[src/rtl/instr_fetch_pkg.sv]
// instr_fetch_pkg: shared FSM states, reset vector and instruction field widths
package instr_fetch_pkg;

    typedef enum logic {
        FETCH = 1'b0,
        HOLD  = 1'b1
    } if_state_t;

    localparam logic [31:0] IF_RESET_PC = 32'h0000_3000;
    localparam int          IMM_W       = 16;
    localparam int          TGT_W       = 26;

endpackage

[src/rtl/instr_fetch_npc.sv]
// npc_calc: combinational next-PC selection and jr misalignment detection
module npc_calc
    import instr_fetch_pkg::*;
(
    input  logic [31:0]      pc_plus4,
    input  logic [IMM_W-1:0] imm16,
    input  logic [TGT_W-1:0] target26,
    input  logic [31:0]      rs_data,
    input  logic             nPC_sel,
    input  logic             zero,
    input  logic             J,
    input  logic             jal,
    input  logic             jr,
    output logic [31:0]      npc,
    output logic             misaligned
);

    // Priority: jr, then J/jal, then taken branch, else sequential
    always_comb begin
        npc = jr             ? {rs_data[31:2], 2'b00} :
              (J | jal)      ? {pc_plus4[31:28], target26, 2'b00} :
              (nPC_sel & zero) ? pc_plus4 + {{(32-IMM_W-2){imm16[IMM_W-1]}}, imm16, 2'b00} :
                               pc_plus4;
        misaligned = jr & (|rs_data[1:0]);
    end

endmodule

[src/rtl/instr_fetch.sv]
// instr_fetch: two-state fetch/hold unit holding PC and IR with decode slices
module instr_fetch
    import instr_fetch_pkg::*;
#(
    parameter logic [31:0] RESET_PC = IF_RESET_PC
) (
    input  logic              clk,
    input  logic              rst_n,
    output logic              imem_req,
    output logic [31:0]       imem_addr,
    input  logic              imem_ready,
    input  logic [31:0]       imem_rdata,
    output logic [5:0]        OpCode,
    output logic [5:0]        func,
    output logic [4:0]        rs,
    output logic [4:0]        rt,
    output logic [4:0]        rd,
    output logic [IMM_W-1:0]  imm16,
    output logic [TGT_W-1:0]  target26,
    output logic [31:0]       pc,
    output logic [31:0]       pc_plus4,
    output logic              instr_valid,
    input  logic              advance,
    input  logic              nPC_sel,
    input  logic              J,
    input  logic              jal,
    input  logic              jr,
    input  logic              zero,
    input  logic [31:0]       rs_data,
    output logic              addr_err
);

    if_state_t   state_q, state_d;
    logic [31:0] pc_q, pc_d;
    logic [31:0] ir_q, ir_d;
    logic        err_q, err_d;
    logic [31:0] npc;
    logic        misaligned;

    assign OpCode    = ir_q[31:26];
    assign func      = ir_q[5:0];
    assign rs        = ir_q[25:21];
    assign rt        = ir_q[20:16];
    assign rd        = ir_q[15:11];
    assign imm16     = ir_q[15:0];
    assign target26  = ir_q[25:0];
    assign pc        = pc_q;
    assign pc_plus4  = pc_q + 32'd4;
    assign imem_addr = pc_q;
    assign addr_err  = err_q;

    npc_calc u_npc (
        .pc_plus4   (pc_plus4),
        .imm16      (imm16),
        .target26   (target26),
        .rs_data    (rs_data),
        .nPC_sel    (nPC_sel),
        .zero       (zero),
        .J          (J),
        .jal        (jal),
        .jr         (jr),
        .npc        (npc),
        .misaligned (misaligned)
    );

    // Next-state: capture on strobe in FETCH, redirect on advance in HOLD
    always_comb begin
        state_d     = state_q;
        pc_d        = pc_q;
        ir_d        = ir_q;
        err_d       = err_q;
        imem_req    = (state_q == FETCH);
        instr_valid = (state_q == HOLD);
        if (state_q == FETCH && imem_ready) begin
            ir_d    = imem_rdata;
            state_d = HOLD;
        end else if (state_q == HOLD && advance) begin
            pc_d    = npc;
            err_d   = err_q | misaligned;
            state_d = FETCH;
        end
    end

    // State registers with asynchronous reset discarding any held instruction
    always_ff @(posedge clk or negedge rst_n) begin
        if (!rst_n) begin
            state_q <= FETCH;
            pc_q    <= RESET_PC;
            ir_q    <= '0;
            err_q   <= 1'b0;
        end else begin
            state_q <= state_d;
            pc_q    <= pc_d;
            ir_q    <= ir_d;
            err_q   <= err_d;
        end
    end

endmodule

[config.mk]
export PLATFORM = asap7
export DESIGN_NAME = instr_fetch
export DESIGN_NICKNAME = d
export VERILOG_FILES = /design/src/rtl/instr_fetch_pkg.sv /design/src/rtl/instr_fetch_npc.sv /design/src/rtl/instr_fetch.sv
export SDC_FILE = /design/constraint.sdc
export NUM_CORES = 1
export LEC_CHECK = 0
export BUFFER_PORTS_ARGS = -buffer_cell BUFx2_ASAP7_75t_R
export CAP_MARGIN = 10
export CORE_ASPECT_RATIO = 2
export CORE_UTILIZATION = 59
export CORNER = WC
export DETAILED_ROUTE_END_ITERATION = 8
export PLACE_DENSITY = 0.89
export SYNTH_ARGS = -nofsm -noshare
export SYNTH_HDL_FRONTEND = slang
export SYNTH_SLANG_ARGS = --single-unit
[constraint.sdc]
# times in ps, capacitances in fF
create_clock -name clk -period 1720 [get_ports clk]
set_input_delay 172 -clock clk [delete_from_list [all_inputs] [get_ports clk]]
set_output_delay 172 -clock clk [all_outputs]
set_load 3 [all_outputs]
# Word level (Yosys, flattened, before mapping)
# Index checks and enable logic that the tools add are counted.
dict set report op_classes {
  addsub 2
  muxes 5
  bitwise_logic 6
  reduce_logical 5
}
# op count
set op_table {}
lappend op_table {{32-bit 2-to-1 mux} 3}
lappend op_table {{32-bit by 3-bit adder with 32-bit output, second input constant} 1}
lappend op_table {{32-bit adder} 1}
lappend op_table {{1-bit AND} 2}
lappend op_table {{1-bit logical AND} 2}
lappend op_table {{1-bit 2-to-1 mux} 2}
lappend op_table {{1-bit inverter} 2}
lappend op_table {{1-bit OR} 2}
lappend op_table {{2-bit AND reduction} 1}
lappend op_table {{2-bit nonzero test} 1}
lappend op_table {{2-bit OR reduction} 1}
dict set report word_totals {
  ff_bits 66
  wordCells 22
}

# Longest topological paths before layout
# Gate-level depths: netlist (run 1).
dict set report logic_depth {
  depth_word 5
  ltp_mapped 16
  depth_no_buf 14
}

# Cells and area by module
# From an unflattened synthesis (run 1), not the netlist that was laid out.
dict set report hier_totals {
  hier_cells 866
  hier_area_um2 101.943
}
# module n_inst cells_each area_per_inst_um2
set modules_own_cells {}
lappend modules_own_cells {instr_fetch 1 429 55.098}
lappend modules_own_cells {npc_calc 1 437 46.846}

# Least setup slack after synthesis (run 1)
# OpenSTA, ideal clock, no wires.
dict set report synth_timing {
  path_type {flip-flop to flip-flop}
  startpoint {register pc_q[2], in the netlist imem_addr[2]}
  endpoint {register pc_q[31], in the netlist imem_addr[31]}
  setup_ps 34.1
  arrival_ps 844.0
  required_time_ps 1685.9
  setup_slack_ps 841.9
  path_stages_with_launch 15
  path_buffers 2
  synth_period_minus_slack_ps 878.1
  path_cell_list {DFFASRHQNx1 > BUFx3 > OR4x1 > BUFx2 > OR3x1 > OR4x1 > OR4x1 > OR4x1 > XNOR2x1 > INVx1 > OR3x1 > AO21x1 > OR4x1 > AOI211x1 > OR3x1}
}
dict set report synth_via {
  elab_chain_cells 5
}
# item line
set synth_rtl {}
lappend synth_rtl {{from (decl)} instr_fetch.sv:34} ;# logic [31:0] pc_q, pc_d;
lappend synth_rtl {{from (signal assigned)} instr_fetch.sv:93} ;# pc_q <= pc_d;
lappend synth_rtl {{32-bit by 3-bit adder with 32-bit output} instr_fetch.sv:48} ;# assign pc_plus4 = pc_q + 32'd4;
lappend synth_rtl {{net pc_plus4[30]} instr_fetch.sv:21} ;# output logic [31:0] pc_plus4,
lappend synth_rtl {{32-bit adder} instr_fetch_npc.sv:22} ;# (nPC_sel & zero) ? pc_plus4 + {{(32-IMM_W-2){imm16[IMM_W-1]}}, imm16, 2'b00} :
lappend synth_rtl {{32-bit 2-to-1 mux} instr_fetch_npc.sv:22}
lappend synth_rtl {{32-bit 2-to-1 mux} instr_fetch_npc.sv:21} ;# (J | jal) ? {pc_plus4[31:28], target26, 2'b00} :
lappend synth_rtl {{32-bit 2-to-1 mux} instr_fetch_npc.sv:20} ;# npc = jr ? {rs_data[31:2], 2'b00} :
# The timed path passes the listed nets, and every way through them passes these cells.
# A chain may end at the register's enable or synchronous reset.

# Worst setup path in the final report (run 1)
dict set report layout_timing {
  startpoint {register pc_q[2], in the netlist imem_addr[2]}
  endpoint {output pc_plus4[30]}
}
dict set report layout_via {
  elab_chain_cells 1
}
# item line
set layout_rtl {}
lappend layout_rtl {{32-bit by 3-bit adder with 32-bit output} instr_fetch.sv:48}
lappend layout_rtl {{to (decl)} instr_fetch.sv:21}
# Every way passes these cells.

==> impl_metrics.toml, run 1 <==
[status]
outcome = "complete, no violations"

[setup_path]
r2r_end = "imem_addr[31]"
cp_cell_sequence = "OR4x1 > OR3x1 > OR4x1 > OR4x1 > OR4x1 > XNOR2x1 > INVx1 > BUFx2"
critPathArrivalTime_ps = 903
crit_path_max_fanout = 14
slowest_stage = "DFFASRHQNx1"
cp.required_ps = 1548
ff2ff_path_depth = 12
worst-setup-path-type = "register to primary output"
r2r_start = "imem_addr[2]"
cp-end-kind = "primary output"
cp-start-kind = "register"
cpMostUsedCell = "OR4x1"
r2r_setup_slack_ps = 726
max_stage_delay_ps = 143

[sta]
relSlewSlack_pct = 31.9
fin_crit_ps = 1075
setup_viol = 0
holdWs_ps = 93.9
fin_skew_ps = 6.87
worst_pin_slew_ps = 218
final-hold-violation-count = 0
fin_tns_setup_ps = 0
rsz0062_at_grt = "no"
timing.final.ws_setup_ps = 645
fin_crit_sh_pct = 62.5
slew_violations = 0
fmax_mhz = 931

[global_route]
grt.busiest_layer = "M3"
grt_max_degree = 46
grt_pass1_vias = 9643
overflow = 0
use_m2_pct = 26.5
grt_usage_pct = 15.6
use_m3_pct = 35.9
grt_pass1_wl_um = 4930
grt_use_m4_pct = 3.53

[die]
die_h_um = 21.5
die_x_um = 11.8
dieArea_um2 = 253
row_count = 71
ios = 241
coreArea_um2 = 186
start_util_pct = 60.2

[routing]
ant_nets = 0
vias = 10300
vias_per_cell = 7.96
drt_iter0_drc = 320
dr.pass1.iters = 6
routedWlPerCell_um = 2.57
route.detailed.drc = 0
routed_wl_um = 3320

[clock_network]
clk_path_buf_depth = 2
cts_tree = "built"
cts_buffers = 9
path_clk_slew_ps = 37
cts_hold_buf = 0
insertion_delay_ps = 97
cts_sinks = 64
cts_setup_buffers = 0
clock-root-buffer = "BUFx4"
cts_max_level = 3
cts_resized = 0

[logic_synthesis]
synth.most_common_cell = "BUFx2"
synth.top_cells.by_area = "DFFASRHQNx1, BUFx2, AO21x1, XNOR2x2, AND3x1"
synth_fa_ha_area_share_pct = 1.18
ys_warn_count = 1
avgSynthCellArea_um2 = 0.116
synth_area_um2 = 112
synthTopCellsByCount = "BUFx2, AO21x1, INVx1"
async_flop_share_pct = 100
synth_cells = 971
synth_top_area_share_pct = 21.6
synthSimpleGateAreaFrac_pct = 26.5
ys_seq_area_share_pct = 21.6
synth_compound_area_share_pct = 30.6
yosysTopAreaCell = "DFFASRHQNx1"
ys.flop_type = "DFFASRHQNx1"
synth_xor_area_share_pct = 7.03
synth.distinct_cells = 41
synth-seq-cells = 64
synth_comb_area_leader = "compound AO/OA/AOI/OAI gates"

[placement]
place_ws_ps = 740
gp_congestion = 0.644
io_buffers = 234
dp_hpwl_um = 2620

[finish]
nets = 1223
syn2layout_area_growth_pct = 14.3
n_fill_cell = 1119
diodes = 0
layout-drive-gt1-share_pct = 40.8

[power]
power.density_nw_per_um2 = 2240
p_leak_nw = 1250
peakVddDrop_v = 0.000782

[worst_hold_path]
hp-class = "input port to async pin"

[flow_run]
cap_violations = 0
==> through the flow <==
stage	util, %	area (um2)	power [mW]	instances
after detailed placement	67.9	127	0.259	1279
after global placement	67.9	127	0.257	1279
after floorplan	-	115	0.225	1039
final	68.8	128	0.288	1295
after global routing	68.8	128	0.297	1295
after CTS	68.8	128	0.286	1295
==> state kept, by name, indices dropped and copies added (netlist names) <==
signal and count:
ir_q 32, instr_valid 1, addr_err 1, imem_addr 30
==> power by group <==
group	switching [mW]	internal [mW]
Combinational	0.111	0.0905
Clock	0.0146	0.0124
Sequential	0.0151	0.0425
Total	0.141	0.145
==> routing by layer <==
layer  vias up  routed length, um
M1        3650                  -
M2        5458                835
M3         937               1800
M4         263                366
M5           0                321
M6           0                  0
M7           -                  0
==> kinds of logic (layout without fill, tap and decap cells) <==
group,count (synthesis),in the layout
and+or+nand+nor,313,313
other,2,70
adders and majority gates,9,9
buffers and inverters,236,350
DFF,64,64
AOI/OAI and AO/OA,298,298
xor gates and xnor gates,49,49
==> how the worst max path moves through the flow <==
stage	from	endpoint	slack, ps
final	imem_addr[2]	pc_plus4[30]	645
after global placement	imem_addr[2]	imem_addr[31]	756
after detailed placement	imem_addr[2]	imem_addr[31]	740
after CTS	imem_addr[2]	pc_plus4[30]	653
after floorplan	imem_addr[2]	imem_addr[31]	842
after global routing	imem_addr[2]	pc_plus4[30]	617
==> worst max-delay path, delay by kind of cell (launching register included) <==
kind | cells | cell delay (ps)
XOR/XNOR | 1 | 58
buffers and inverters | 2 | 82
flip-flops | 1 | 143
AND/OR/NAND/NOR | 5 | 515
==> placed cells by master (no fill, tap or decap), types with 8 or more instances in the layout <==
master and count:
NOR2x1 28, INVx1 90, AND2x2 32, OA211x2 25
AND4x1 10, OR2x2 22, OR4x1 20, TIEHIx1 64
AO221x1 20, OA31x2 11, AOI21x1 14, OR3x1 55
BUFx2 241, OA21x2 53, NAND2x1 37, NOR3x1 13
OAI21x1 18, AND3x1 72, XNOR2x2 43, BUFx4 9
DFFASRHQNx1 64, AND5x1 8, OR5x1 10, AO21x1 117
==> cell type report <==
type	instances	area [um2]	share of cell area (%)
multi-input cells	669	73.3	57.1
flip-flops and latches	64	24.3	18.9
repair buffers	243	17.7	13.8
well taps	142	4.14	3.23
inverters	91	3.99	3.11
tie cells	70	3.06	2.39
clock buffers	11	1.33	1.03
clock inverters	5	0.452	0.352
No activity file was read; power rests on OpenSTA's default activity.
==> run 2, diff against run 1 <==
--- a/config.mk
+++ b/config.mk
@@ -8,10 +8,10 @@
 export BUFFER_PORTS_ARGS = -buffer_cell BUFx2_ASAP7_75t_R
 export CAP_MARGIN = 10
 export CORE_ASPECT_RATIO = 2
-export CORE_UTILIZATION = 59
+export CORE_UTILIZATION = 50
 export CORNER = WC
 export DETAILED_ROUTE_END_ITERATION = 8
-export PLACE_DENSITY = 0.89
+export PLACE_DENSITY = 0.8
 export SYNTH_ARGS = -nofsm -noshare
 export SYNTH_HDL_FRONTEND = slang
 export SYNTH_SLANG_ARGS = --single-unit
==> constraint.sdc (replaced) <==
# times in ps, capacitances in fF
create_clock -name clk -period 925 [get_ports clk]
set_input_delay 92.5 -clock clk [delete_from_list [all_inputs] [get_ports clk]]
set_output_delay 92.5 -clock clk [all_outputs]
set_load 3 [all_outputs]
==> run 2 against run 1 <==
Global-route usage decreased by 2.8 points; sequential cell count unchanged; clock skew up 0.17 ps; cell count rose by 1.7%; critical path depth grew 6; via count decreased by 0.47%; combinational power increased by 88%.
==> impl_metrics.toml, run 2 (synthesis gave the netlist of run 1 again) <==
[routing]
dr.pass1.iters = 4
routedWlPerCell_um = 2.45
vias = 10300
route.detailed.drc = 0
wl_m3_um = 1570
drt_iter0_drc = 266
wl_m2_um = 1020
ant_nets = 0
vias_per_cell = 7.79
routed_wl_um = 3220
m4_length_um = 542

[clock_network]
cts_max_level = 3
insertion_delay_ps = 95
cts_hold_buf = 0
cts_tree = "built"
clk_path_buf_depth = 2
cts_resized = 0
cts_buffers = 9
cts_sinks = 64
path_clk_slew_ps = 33
clock-root-buffer = "BUFx4"
cts_setup_buffers = 0

[global_route]
grt_pass1_vias = 9137
overflow = 0
grt_usage_pct = 12.8
grt_pass1_wl_um = 4790
grt_max_degree = 50

[finish]
stdcell_count = 1317
fin_area_um2 = 129
largest_register = "ir_q"
layout_common_cells = "BUFx2, AO21x1, INVx1"
diodes = 0
mostFrequentLayoutCell = "BUFx2"
fin_util_pct = 58.3
largest_reg_flops = 32
nets = 1231
layout-drive-gt1-share_pct = 41.2
syn2layout_area_growth_pct = 15.2

[die]
coreArea_um2 = 222
ios = 241
die_x_um = 12.6
dieArea_um2 = 292
start_util_pct = 50.6
die_h_um = 23.2
row_count = 78

[flow_run]
cap_violations = 0

[setup_path]
cp.required_ps = 992
critPathArrivalTime_ps = 952
cp-end-kind = "register"
crit_path_max_fanout = 9
cp-start-kind = "register"
worst-setup-path-type = "register to register"

[power]
p_leak_nw = 1260
peakVddDrop_v = 0.00198
power.density_nw_per_um2 = 4130

[sta]
setup_viol = 0
relSlewSlack_pct = 20.5
slew_violations = 0
fin_crit_sh_pct = 95.7
final-hold-violation-count = 0
worst_pin_slew_ps = 255
holdWs_ps = 14.8
rsz0062_at_grt = "no"
fin_crit_ps = 885
fin_tns_setup_ps = 0
fmax_mhz = 1130
fin_skew_ps = 7.04

[placement]
dp_hpwl_um = 2480
dp.cells = 1301
place_area_um2 = 128
io_buffers = 234
gp_congestion = 0.623

[worst_hold_path]
hp-class = "input port to async pin"

[status]
outcome = "complete, no violations"
==> run 2: cell types whose count changed in the layout (fill, tap and decap cells not counted) <==
cell,previous run,this run
BUFx8,0,1
INVx6,1,0
BUFx2,241,251
INVx5,1,0
BUFx3,2,3
INVx3,2,0
==> run 2: path summary, 6_finish.rpt <==
| check | from | end | slack, ps | depth (start not counted) |
|---|---|---|---|---|
| setup / recovery | imem_addr[2] | imem_addr[23] | 40 | 14 |
| hold / removal | rst_n | imem_addr[30] | 15 | 1 |
| max in group asynchronous | rst_n | imem_addr[10] | 699 | 2 |
| hold reg to reg | addr_err | addr_err | 99 | 2 |
| min in group clk | rs_data[22] | imem_addr[22] | 29 | 3 |
| setup reg to reg | imem_addr[2] | imem_addr[23] | 40 | 14 |
==> run 2: power by group <==
part / internal [mW] / total [mW] / leakage (nW) / switching, mW
clock: 0.0264 / 0.0505 / 30.9 / 0.0241
combinational: 0.170 / 0.382 / 1080 / 0.211
sequential: 0.0791 / 0.102 / 155 / 0.0223
==> run 2: per-layer routing <==
layer	share of wire (%)	GRT usage (%)	up-vias
M7	0	0	-
M6	0	0	0
M5	2.7	2.79	0
M4	17	4.84	117
M3	49	26.3	960
M2	32	28.3	5518
M1	-	-	3665
==> run 2: cell type report <==
class	count	area (um2)
Multi-Input combinational cell	669	73.3
Inverter	91	3.99
Clock buffer	15	1.72
Tie cell	70	3.06
Fill cell	1203	92.4
Tap cell	156	4.55
Clock inverter	1	0.0875
Timing Repair Buffer	251	18.3
Sequential cell	64	24.3
==> run 2: per-stage QoR <==
stage          power (mW)  worst slack (ps)
2_1_floorplan       0.417              46.9
4_1_cts             0.532              50.8
6_report            0.534              40.2
3_5_place_dp        0.481              56.0
5_1_grt             0.552              12.9
3_3_place_gp        0.477              70.7
==> run 2: critical path, cell delays in order, from the launching register on <==
cell	delay, ps
DFFASRHQNx1	142
XOR2x2	68
INVx1	24
FAx1	47
FAx1	78
INVx1	48
MAJx2	56
AOI22x1	24
AO211x2	48
AO221x1	58
AO221x1	83
AOI221x1	40
OA21x2	49
XOR2x2	52
AO32x1	37
